===== src/rtl/tug_field.sv =====
// tug_field: tug-of-war playfield. A single position register drives a
// one-hot LED row; pushing past either end wins the round and bumps that
// side's saturating tally. restartGame re-centres without touching scores.
module tug_field #(
  parameter int NUM_LIGHTS = 9,
  parameter int SCORE_W    = 3
) (
  input  logic                  Clock,
  input  logic                  Reset,
  input  logic                  L,
  input  logic                  R,
  input  logic                  restartGame,
  output logic [NUM_LIGHTS-1:0] leds,
  output logic                  left_win,
  output logic                  right_win,
  output logic [SCORE_W-1:0]    left_score,
  output logic [SCORE_W-1:0]    right_score
);

  localparam int                    PW     = $clog2(NUM_LIGHTS);
  localparam logic [PW-1:0]         CENTER = PW'((NUM_LIGHTS - 1) / 2);
  localparam logic [PW-1:0]         LAST   = PW'(NUM_LIGHTS - 1);
  localparam logic [SCORE_W-1:0]    SMAX   = '1;
  localparam logic [NUM_LIGHTS-1:0] ONE    = NUM_LIGHTS'(1);

  typedef enum logic [1:0] {
    PLAY  = 2'd0,
    WIN_L = 2'd1,
    WIN_R = 2'd2
  } state_t;

  state_t             state, state_n;
  logic [PW-1:0]      pos, pos_n;
  logic [SCORE_W-1:0] lsc, lsc_n;
  logic [SCORE_W-1:0] rsc, rsc_n;
  logic               move_l, move_r;

  // State, position and tally registers; reset re-centres and clears scores.
  always_ff @(posedge Clock or posedge Reset) begin
    if (Reset) begin
      state <= PLAY;
      pos   <= CENTER;
      lsc   <= '0;
      rsc   <= '0;
    end else begin
      state <= state_n;
      pos   <= pos_n;
      lsc   <= lsc_n;
      rsc   <= rsc_n;
    end
  end

  // Next-state: restart wins over moves; simultaneous L and R cancel out.
  always_comb begin
    state_n = state;
    pos_n   = pos;
    lsc_n   = lsc;
    rsc_n   = rsc;
    move_l  = L & ~R;
    move_r  = R & ~L;
    if (restartGame) begin
      state_n = PLAY;
      pos_n   = CENTER;
    end else if (state == PLAY) begin
      if (move_l) begin
        if (pos == LAST) begin
          state_n = WIN_L;
          if (lsc != SMAX) lsc_n = lsc + SCORE_W'(1);
        end else begin
          pos_n = pos + PW'(1);
        end
      end else if (move_r) begin
        if (pos == '0) begin
          state_n = WIN_R;
          if (rsc != SMAX) rsc_n = rsc + SCORE_W'(1);
        end else begin
          pos_n = pos - PW'(1);
        end
      end
    end
  end

  // Outputs decoded purely from registers.
  always_comb begin
    leds        = (state == PLAY) ? (ONE << pos) : '0;
    left_win    = (state == WIN_L);
    right_win   = (state == WIN_R);
    left_score  = lsc;
    right_score = rsc;
  end

endmodule

===== config.mk =====
export PLATFORM = ihp-sg13g2
export DESIGN_NAME = tug_field
export DESIGN_NICKNAME = d
export VERILOG_FILES = /design/src/rtl/tug_field.sv
export SDC_FILE = /design/constraint.sdc
export NUM_CORES = 1
export LEC_CHECK = 0
export BUFFER_PORTS_ARGS = -buffer_cell sg13g2_buf_4
export CORE_AREA = 35 35 98 101
export DETAILED_ROUTE_END_ITERATION = 7
export DIE_AREA = 0 0 133 136
export PLACE_DENSITY = 0.55
export SLEW_MARGIN = 20
export SYNTH_ARGS = -nofsm -noshare
export SYNTH_HDL_FRONTEND = slang
export SYNTH_SLANG_ARGS = --single-unit

===== constraint.sdc =====
create_clock -name Clock -period 1.28 [get_ports Clock]
set_input_delay 0.192 -clock Clock [delete_from_list [all_inputs] [get_ports Clock]]
set_output_delay 0.192 -clock Clock [all_outputs]
set_load 0.02 [all_outputs]

==> results of run 1 <==
[routing by layer]
metal	wire length [um]	up-vias
Metal3	1280	0
Metal1	-	349
Metal2	1460	289
Metal4	0	0
Metal5	0	-
[layout make-up]
| class | count | area share (%) |
|---|---|---|
| flip-flops and latches | 12 | 35.8 |
| repair buffers | 24 | 19.9 |
| multi-input cells | 63 | 39.4 |
| clock buffers | 3 | 1.66 |
| inverters | 9 | 3.31 |
[flip-flops by register name, indices dropped and copies added, names as in the netlist]
signal,flops
left_score,3
right_score,3
state,2
pos,4
[metrics by stage]
| step | cells | total power (uW) | utilization (%) | setup WS (ps) |
|---|---|---|---|---|
| after floorplan | 85 | 795 | - | 279 |
| after global placement | 108 | 930 | 42.5 | 162 |
| after detailed placement | 108 | 929 | 42.5 | 140 |
| after CTS | 111 | 1040 | 43.2 | 91.3 |
| after global routing | 111 | 1080 | 43.2 | 32.5 |
| final | 111 | 1030 | 43.2 | 101 |
[Yosys cell counts]
cell      count  share of area (%)
inv_4         1               0.83
nor2_1        9                5.0
nor2_2        1               0.83
a21oi_1       6                4.2
nor2b_2       2                1.9
dfrbpq_1     12                 45
nand2_1       3                1.7
or2_1         1               0.70
nand3_1       4                2.8
inv_1         8                3.3
nor2b_1       3                2.1
xnor2_1       5                5.6
nor4_2        1                1.7
mux2_1        2                2.8
nand2b_1      7                4.9
and2_1        2                1.4
nor3_1        6                4.2
nor4_1        1               0.83
nand4_1       2                1.7
a21o_1        2                1.9
o21ai_1       3                2.1
nor3_2        1                1.3
buf_4         1                1.1
a221oi_1      2                2.2
[worst reg2reg max path, stage delays in order, from the launching register on]
cell	delay [ps]
dfrbpq_1	230
nor2b_2	140
nand4_1	240
nor3_2	160
and2_1	140
mux2_1	160
[cell families (layout without fill, tap and decap cells)]
family | Yosys count | in the layout | synth area share, %
flip-flops | 12 | 12 | 45.1
AO/OA/AOI/OAI | 13 | 13 | 10.4
multiplexers | 2 | 2 | 2.78
buffers and inverters | 10 | 36 | 5.29
AND/OR/NAND/NOR | 43 | 43 | 30.9
XOR/XNOR | 5 | 5 | 5.56
[power by group through the flow]
stage / registers, uW / clock network [uW] / logic (uW)
2_1_floorplan: 635 / 0 / 160
3_3_place_gp: 633 / 0 / 298
3_5_place_dp: 633 / 0 / 296
4_1_cts: 623 / 122 / 297
5_1_grt: 629 / 135 / 319
6_report: 622 / 118 / 288
[worst max path at each step]
stage,startpoint,endpoint,slack (ps),cells past startpoint
3_5_place_dp,pos[2]$_DFFE_PP1P_,left_score[1]$_DFFE_PP0P_,140,5
3_3_place_gp,pos[2]$_DFFE_PP1P_,left_score[1]$_DFFE_PP0P_,160,5
2_1_floorplan,pos[2]$_DFFE_PP1P_,left_score[1]$_DFFE_PP0P_,280,5
5_1_grt,state[1]$_DFFE_PP0P_,leds[2],30,4
4_1_cts,state[1]$_DFFE_PP0P_,leds[2],90,4
6_report,state[1]$_DFFE_PP0P_,leds[2],100,4
==> flow_results.org, run 1 <==
** Timing
- Static timing analysis puts the maximum clock frequency at 0.848 GHz.
- The number of max-fanout violations in the final report is 0.
- Total negative slack :: 0 ps
- The clock arrives with 2.67 ps of skew.
- Setup violations remaining at the end of the flow were counted as 0.
- Relative slew slack :: 90.5%
- RSZ-0062 raised after global routing :: no
- The final critical path takes up 92.1% of the cycle.
- Final count of hold timing violations :: 0
- The number of max-slew violations in the final report came to 0.
- At the pin with the least slew margin, the transition time is 238 ps.
- The smallest clock period supported by the final layout is computed as 1180 ps.
- Hold_ws :: 182 ps

** Worst setup path
- The worst register-to-register path ends at left_score[1]$_DFFE_PP0P_.
- Along the worst path, the maximum fanout reaches 5.
- Nature of the critical path endpoint :: output port
- Broken down by cell family, the worst path's largest delay share belongs to simple AND/OR/NAND/NOR gates.
- The largest single stage delay on the critical path is 210 ps.
- The worst register-to-register path has a depth of 5.
- The number of buffers and inverters on the critical path is 1.
- Reg-to-reg slack, setup :: 120 ps
- Start-to-end type of the worst setup path :: flop to output port
- The worst register-to-register path begins at pos[2]$_DFFE_PP1P_.
- Walking the worst path, the cells encountered are nor2_2 -> nand2_1 -> nor4_1 -> buf_4.
- On the critical path, the stage with the largest delay is an instance of dfrbpq_1.
- Data required time at the worst endpoint :: 1090 ps
- Startpoint types :: flop
- STA puts the critical path data arrival time at 990 ps.

** Routing
- Remaining routing DRC violations :: 0
- Vias after detailed routing :: 638
- In this run, the number of DRC markers left after iteration 0 of detailed routing was 35.
- The first detailed-routing pass took 4 iterations.
- Number of routed nets with antenna violations :: 0
- Summed over all layers, the routed wires come to 2740 um.
- Via-per-instance ratio :: 5.75
- After detailed routing, the average wire length per cell comes to 24.7 um.

** Clock network
- Hold repair after CTS inserted 0 buffers.
- CTS H-Tree Depth :: 1
- Cts bufs inserted :: 3
- In this run the post-CTS setup repair buffer count came out at 0.
- Maximum count of clock buffers along a single path :: 2
- The number of gates resized after CTS was 0.
- Insertion delay to the later sink of the worst-skew pair :: 160 ps
- Clock root cell :: buf_2
- Clk sinks :: 12
- Clock tree from TritonCTS :: built
- Clock transition at the registers of the reported paths :: 60 ps

** Synth
- Count of cell types in the netlist :: 24
- For this run, the number of Yosys warnings is 1.
- Post-synthesis instance total :: 85
- Share of synthesized area occupied by flip-flops and latches :: 45.1%
- Mean instance size in the synthesized netlist :: 15.3 sq um
- After synthesis the cells add up to 1300 sq um.
- Net Count, Synth :: 90
- Number of storage elements in the synthesis netlist :: 12

** Worst hold path
- Hold EP :: state[0]$_DFFE_PP0P_
- In this run the most critical hold path is launched from restartGame.
- Along the worst hold path, the cell count comes to 2.
- In this run the worst hold path is classified as input port to flop.

** Cells and area
- Fill cells in the final layout number 248.
- Most common cell after layout, fill and taps aside :: buf_4
- Area of the multi-input gates :: 648 sq um
- Ant. Diodes :: 0
- Summing all non-filler instances in the final layout gives an area of 1640 sq um.
- Most used cells in the layout excluding fill and tap cells :: buf_4 (21), dfrbpq_1 (12), nor2_1 (9)
- The area growth from synthesis to layout is 26.0%.
- In the final layout, the share of cells above drive strength 1 is 27.0%.
- Across the whole layout, storage elements account for 588 sq um.
- The net count of the finished layout is 118.

** Power
- Summed over all nets, the switching power comes to 266 uW.
- In this run, the combinational gates consume 28.0% of the power.
- Of the total power, the clock network draws 11.5%.
- Switching Fraction :: 25.8%
- Worst vdd ir :: 4.12 mV
- Pleak :: 0.142 uW
- Internal Pwr Total :: 762 uW
- Power spread over the standard cell area amounts to 625 nW/um^2.
- In this run, flip-flops and latches consume 60.5% of the power.

** Floorplanning
- Die height :: 136 um
- The floorplan step defined a die boundary enclosing 18100 sq um.
- I/O pin total :: 22
- Across the placement rows, the number of tap cells is 0.
- Area of the core :: 3800 sq um
- For this configuration, the core starts out at a cell density of 34.3%.
- Standard-cell row count :: 16
- In this run the horizontal extent of the chip is 133 um.

** Placed design
- DP Area :: 1620 sq um
- IO buf count :: 21
- Final GP Congestion :: 0.476
- HPWL reported at the end of detailed placement :: 2340 um

** Run
- The tool flagged a number of max-cap violations equal to 0.

** Global routing
- Largest net degree at the start of global routing :: 9
- Global routing used 2.10% of the available tracks across all layers.
- In the global route stage, Metal4 resource usage came out at 0%.
- Global routing consumed, on the Metal2 layer, 4.69% of the routing resources.
- Number of global-route vias before repair :: 654
- GRT Metal3 Usage :: 3.79%
- Remaining Overflow, GRT :: 0
- The first global-routing pass estimated 4100 um of wire.
- After global routing, the most crowded layer is Metal2.
- The number of antenna violations at the first check in global routing was 0.

** Outcome
- Run status :: finished clean
Power figures use the tool's default switching activity.
==> run 2: changes to the inputs <==
Settings changed: CTS_BUF_LIST set to sg13g2_buf_4 sg13g2_buf_8.
==> flow_results.org, run 2 (synthesis results as in run 1) <==
** Timing
- RSZ-0062 raised after global routing: no (unchanged).
- The final cycle utilization of the critical path came to 91.7% (was 92.1%).
- The minimum clock period after layout is 1170 ps (was 1180 ps).
- Final max-slew violation count :: 0 (unchanged)
- The number of max-fanout violations in the final report was 0 (unchanged).
- The maximum clock rate was 0.852 GHz (was 0.848 GHz).
- The transition time of the tightest slew-check pin was 238 ps (about the same).
- Final count of hold timing violations :: 0 (unchanged)
- The headroom to the max-slew limit is 90.5% (about the same).
- Setup violation total in the final timing report :: 0 (unchanged)
- Total negative slack :: 0 ps (unchanged)
- Max Clock Skew :: 1.81 ps (was 2.67 ps)

** Clock network
- The total of hold buffers inserted after clock tree synthesis came to 0 (unchanged).
- The number of levels in the clock H-tree came to 1 (unchanged).
- Post-cts resize count :: 0 (unchanged)
- Cts bufs inserted :: 3 (unchanged)
- The cell at the root of the clock tree is buf_4 (was buf_2).
- The maximum number of buffers from clock root to sink came to 2 (unchanged).
- Clk sinks :: 12 (unchanged)
- Clock transition at the registers of the reported paths :: 40 ps (was 60 ps)
- The clock network latency to the later pin of the worst-skew pair is 170 ps (was 160 ps).
- The buffers inserted during post-CTS setup optimization is 0 (unchanged).
- Clock tree from TritonCTS :: built (unchanged)

** Worst hold path
- Path category of the worst min-delay check :: input port to flop (unchanged)
- Depth of the worst hold-timing path :: 2 (unchanged)

** Global routing
- The maximum number of pins on one net before global-route repair was 9 (unchanged).
- The Metal4 global-route usage came to 0% (unchanged).
- The first-pass GRT wire length is 4100 um (unchanged).
- Metal2 track demand over resource :: 4.69% (unchanged)
- The number of antenna violations at the first check in global routing came to 0 (unchanged).
- Global routing usage summed across all routing layers :: 2.08% (was 2.10%)
- Number of global-route vias before repair :: 654 (unchanged)
- The total global routing overflow is 0 (unchanged).
- GRT Metal3 Usage :: 3.73% (was 3.79%)
- Most congested layer reported by global routing :: Metal2 (unchanged)

** Placed design
- The number of port buffers is 21 (unchanged).
- HPWL reported at the end of detailed placement :: 2340 um (unchanged)
- DP Area :: 1620 sq um (unchanged)
- The placer's final routability congestion estimate is 0.476 (unchanged).

** Floorplanning
- The floorplan die height is 136 um (unchanged).
- The row count came to 16 (unchanged).
- Horizontal die dimension :: 133 um (unchanged)
- I/O pin total :: 22 (unchanged)
- The initial cell density of the core is 34.3% (unchanged).
- The tap cell count was 0 (unchanged).
- The core area is 3800 sq um (unchanged).
- The full die area was 18100 sq um (unchanged).

** Cells and area
- Flip-flop count of the largest register, all copies and words added :: 4 (unchanged)
- Ant. Diodes :: 0 (unchanged)
- The most frequent standard cell in the layout excluding fill and tap cells is buf_4 (unchanged).
- The register containing the most flip-flops in the final layout is pos (unchanged).
- Most used cells in the layout excluding fill and tap cells :: buf_4 (24), dfrbpq_1 (12), nor2_1 (9) (was buf_4 (21), dfrbpq_1 (12), nor2_1 (9))
- Final layout net count :: 118 (unchanged)
- The fraction of final layout cells sized beyond drive strength 1 is 27.0% (unchanged).
- Layout overhead on the synthesized area :: 27.3% (was 26.0%)
- Final Cell Area :: 1660 sq um (was 1640 sq um)

** Worst setup path
- Startpoint types :: flop (unchanged)
- Data required time at the worst endpoint :: 1090 ps (about the same)
- Nature of the critical path endpoint :: output port (unchanged)
- Signal arrival time at the worst endpoint :: 980 ps (was 990 ps)
- Max FO, Critical Path :: 5 (unchanged)
- The kind of critical path was flop to output port (unchanged).
- The number of cells on the worst reg-to-reg path was 5 (unchanged).

** Routing
- The starting DRC count in detailed routing came to 34 (was 35).
- Detailed Routing Iterations Pass 1 :: 4 (unchanged)
- Vias after detailed routing :: 648 (was 638)
- Overall routed net length :: 2740 um (about the same)
- The residual DRC count came to 0 (unchanged).
- The average via count per standard cell came to 5.84 (was 5.75).
- The average wire per cell in the routed design is 24.7 um (about the same).
- Number of routed nets with antenna violations :: 0 (unchanged)

** Power
- The power per cell area came to 647 nW/um^2 (was 625 nW/um^2).
- Pleak :: 0.141 uW (was 0.142 uW)
- The highest ir drop seen on vdd was 4.15 mV (was 4.12 mV).

** Run
- The max-cap violation count came to 0 (unchanged).

** Outcome
- Run status :: finished clean (unchanged)
==> run 2: power by group <==
part	internal [uW]	switching, uW	total, uW
Sequential	582	44.1	626
Combinational	137	151	288
Clock	86.1	74.3	161
Total	805	270	1070
==> run 2: final cells by class <==
cell class | count | area (sq um)
Clock buffer | 3 | 43.5
Timing Repair Buffer | 24 | 327
Fill cell | 248 | 2140
Inverter | 9 | 54.4
Sequential cell | 12 | 588
Multi-Input combinational cell | 63 | 648
==> run 2: through the flow <==
step / worst slack [ps] / total power [uW] / util, % / hold WS [ps] / instances
2_1_floorplan: 279 / 795 / - / 245 / 85
3_3_place_gp: 162 / 930 / 42.5 / 298 / 108
3_5_place_dp: 140 / 929 / 42.5 / 303 / 108
4_1_cts: 96.9 / 1090 / 43.7 / 176 / 111
5_1_grt: 45.9 / 1130 / 43.7 / 173 / 111
6_report: 106 / 1070 / 43.7 / 180 / 111
==> run 2: worst max-delay path, cell delays in order, from the launching register on <==
cell      delay [ps]
dfrbpq_1         200
nor2_2           110
nand2_1          180
nor4_1           160
buf_4            160
==> run 2: worst paths after layout <==
check | start | slack (ps) | end
max in group asynchronous | Reset | 690 | left_score[1]$_DFFE_PP0P_
min reg2reg | left_score[2]$_DFFE_PP0P_ | 310 | left_score[2]$_DFFE_PP0P_
max | state[1]$_DFFE_PP0P_ | 110 | leds[2]
max reg2reg | pos[2]$_DFFE_PP1P_ | 120 | left_score[1]$_DFFE_PP0P_
min in group asynchronous | Reset | 390 | right_score[2]$_DFFE_PP0P_
min | restartGame | 180 | state[0]$_DFFE_PP0P_
==> run 2: per-layer routing <==
metal	vias up	share of wire [%]	routed length, um
Metal3	2	46	1270
Metal1	349	-	-
Metal2	297	53	1460
Metal5	-	0	0
Metal4	0	0.15	4
==> run 3: changes to the inputs <==
--- a/config.mk
+++ b/config.mk
@@ -8,6 +8,6 @@
 export BUFFER_PORTS_ARGS = -buffer_cell sg13g2_buf_4
-export CORE_AREA = 35 35 98 101
+export CORE_AREA = 22 22 85 88
 export CTS_BUF_LIST = sg13g2_buf_4 sg13g2_buf_8
 export DETAILED_ROUTE_END_ITERATION = 7
-export DIE_AREA = 0 0 133 136
+export DIE_AREA = 0 0 107 110
 export PLACE_DENSITY = 0.55
==> constraint.sdc (replaced) <==
create_clock -name Clock -period 1.28 [get_ports Clock]
set_input_delay 0.256 -clock Clock [delete_from_list [all_inputs] [get_ports Clock]]
set_output_delay 0.256 -clock Clock [all_outputs]
set_load 0.02 [all_outputs]
==> flow_results.org, run 3 (synthesis results as in run 1) <==
** Outcome
- Run status: finished clean (unchanged).

** Routing
- The count of vias placed by the detailed router is 641 (was 648).
- The average wire per cell in the routed design was 22.7 um (was 24.7 um).
- Overall routed net length :: 2590 um (was 2740 um)
- Iteration-0 DRC Markers :: 27 (was 34)
- The average via count per standard cell was 5.62 (was 5.84).
- Remaining routing DRC violations :: 0 (unchanged)
- The detailed-router iteration count before antenna repair is 4 (unchanged).
- The count of antenna-violating nets left after detailed routing is 0 (unchanged).

** Worst setup path
- Signal arrival time at the worst endpoint :: 930 ps (was 980 ps)
- Start-to-end type of the worst setup path :: flop to output port (unchanged)
- The worst flop-to-flop path endpoint was left_score[1]$_DFFE_PP0P_ (unchanged).
- The number of cells on the worst reg-to-reg path came to 6 (was 5).
- The required time at the worst-slack endpoint was 1020 ps (was 1090 ps).
- Nature of the critical path endpoint :: output port (unchanged)
- Max FO, Critical Path :: 4 (was 5)
- The startpoint type of the worst setup path is a flop (unchanged).
- The flop-to-flop setup slack was 190 ps (was 120 ps).
- Launch instance of the worst register-to-register path :: state[1]$_DFFE_PP0P_ (was pos[2]$_DFFE_PP1P_)

** Power
- The power per cell area was 639 nW/um^2 (was 647 nW/um^2).
- Reg power frac :: 57.4% (was 58.2%)
- Worst vdd ir :: 5.90 mV (was 4.15 mV)
- Clock share of power :: 14.6% (was 14.9%)
- Pleak :: 0.153 uW (was 0.141 uW)
- The internal power is 818 uW (was 805 uW).
- The combinational group share of total power is 28.0% (was 26.8%).
- Switching Fraction :: 25.2% (was 25.1%)
- The net switching power came to 276 uW (was 270 uW).

** Global routing
- Global routing usage summed across all routing layers :: 3.28% (was 2.08%)
- Wire length of the first global-routing pass :: 4160 um (was 4100 um)
- Number of global-route vias before repair :: 657 (was 654)
- Largest net degree at the start of global routing :: 9 (unchanged)
- The number of antenna violations at the first check in global routing is 0 (unchanged).
- The total global routing overflow came to 0 (unchanged).

** Timing
- The maximum clock rate was 0.842 GHz (was 0.852 GHz).
- Total negative slack :: 0 ps (unchanged)
- Final count of hold timing violations :: 0 (unchanged)
- The minimum clock period after layout came to 1190 ps (was 1170 ps).
- The worst hold slack is 243 ps (was 180 ps).
- Relative slew slack :: 91.1% (was 90.5%)
- Worst-Margin Slew :: 223 ps (was 238 ps)
- The final cycle utilization of the critical path was 92.7% (was 91.7%).
- Setup violation total in the final timing report :: 0 (unchanged)
- Max-fanout violation count :: 0 (unchanged)
- The smallest setup slack after layout came to 92.9 ps (was 106 ps).
- RSZ-0062 raised after global routing: no (unchanged).
- The clock skew after layout is 2.43 ps (was 1.81 ps).
- Final max-slew violation count :: 0 (unchanged)

** Clock network
- The number of buffers created by CTS was 3 (unchanged).
- CTS H-Tree Depth :: 1 (unchanged)
- Maximum count of clock buffers along a single path :: 2 (unchanged)
- Clock root cell :: buf_4 (unchanged)
- Insertion delay to the later sink of the worst-skew pair :: 170 ps (about the same)
- The total of hold buffers inserted after clock tree synthesis is 0 (unchanged).
- The count of clock tree sinks is 12 (unchanged).
- Clock tree from TritonCTS :: built (unchanged)
- The post-CTS clock slew at the launch and capture registers of the worst setup and hold paths is 40 ps (about the same).

** Floorplanning
- Standard-cell row count :: 17 (was 16)
- Die height :: 110 um (was 136 um)
- The core area is 4040 sq um (was 3800 sq um).
- The overall die width is 107 um (was 133 um).
- I/O pin total :: 22 (unchanged)
- The tap cell count is 0 (unchanged).
- Initial core utilization :: 32.3% (was 34.3%)
- Area of the die :: 11800 sq um (was 18100 sq um)

** Cells and area
- The utilization after layout was 42.3% (was 43.7%).
- The final instance area came to 1710 sq um (was 1660 sq um).
- The fraction of final layout cells sized beyond drive strength 1 came to 31.6% (was 27.0%).
- The most frequent standard cell in the layout excluding fill and tap cells is buf_4 (unchanged).
- Final-layout fill cell count :: 263 (was 248)
- Most used cells in the layout excluding fill and tap cells: buf_4 (25), dfrbpq_1 (11), nor2_1 (9) (was buf_4 (24), dfrbpq_1 (12), nor2_1 (9)).
- Final layout net count :: 121 (was 118)
- The final antenna diode count is 0 (unchanged).
- Biggest register :: pos (unchanged)
- Flip-flop count of the largest register, all copies and words added :: 4 (unchanged)
- Layout overhead on the synthesized area :: 31.2% (was 27.3%)

** Worst hold path
- Hold EP :: state[0]$_DFFE_PP0P_ (unchanged)
- Source of the worst hold timing path :: restartGame (unchanged)
- Depth of the worst hold-timing path :: 2 (unchanged)
- Path category of the worst min-delay check :: input port to flop (unchanged)

** Placed design
- The placer's final routability congestion estimate was 0.464 (was 0.476).
- The number of port buffers was 21 (unchanged).
- The cell area after placement was 1630 sq um (was 1620 sq um).
- Worst setup slack before clock tree synthesis :: 137 ps (was 140 ps)
- The detailed placement HPWL came to 2100 um (was 2340 um).

** Run
- The max-cap violation count is 0 (unchanged).
[run 3: critical path, cell delays in order (launching register included)]
cell and delay [ps]:
dfrbpq_1 210, nor2_2 110, nand3_1 110, buf_4 100, nor3_1 90, buf_4 130
[run 3: worst max-delay path by stage]
| stage | startpoint | to | cells after the start |
|---|---|---|---|
| 6_report | state[1]$_DFFE_PP0P_ | leds[6] | 5 |
| 5_1_grt | state[1]$_DFFE_PP0P_ | leds[6] | 5 |
| 4_1_cts | state[1]$_DFFE_PP0P_ | leds[5] | 4 |
| 3_5_place_dp | R | right_score[1]$_DFFE_PP0P_ | 6 |
| 3_3_place_gp | R | right_score[1]$_DFFE_PP0P_ | 6 |
| 2_1_floorplan | R | right_score[1]$_DFFE_PP0P_ | 5 |
[run 3: what timing repair did]
item | in CTS | in global routing
setup endpoints to repair | 0 | 5
hold endpoints to repair | 0 | 0
resized for setup | 0 | 4
setup buffers | 0 | 2
[run 3: routing by layer]
metal | GRT usage, % | vias to the layer above | routed length (um)
Metal1 | - | 358 | -
Metal2 | 8.86 | 279 | 1560
Metal3 | 4.71 | 4 | 1010
Metal4 | 0 | 0 | 14
Metal5 | 0 | - | 0
[run 3: area by class of cell]
cell class	instances	area (sq um)	area share, %
clock buffers	3	43.5	2.55
repair buffers	27	357	20.9
flip-flops and latches	12	590	34.5
inverters	9	54.4	3.18
multi-input cells	63	666	38.9
[run 3: power groups by stage]
stage / sequential [uW] / clock (uW) / combinational, uW
CTS: 626 / 163 / 293
global route: 635 / 173 / 336
finish: 628 / 160 / 307
global placement: 632 / 0 / 289
floorplan: 635 / 0 / 160
detailed placement: 633 / 0 / 291
[run 3: per-stage QoR]
step | cells | power (uW)
final | 114 | 1090
after global routing | 114 | 1140
after CTS | 112 | 1080
after detailed placement | 109 | 924
after global placement | 109 | 921
after floorplan | 85 | 795
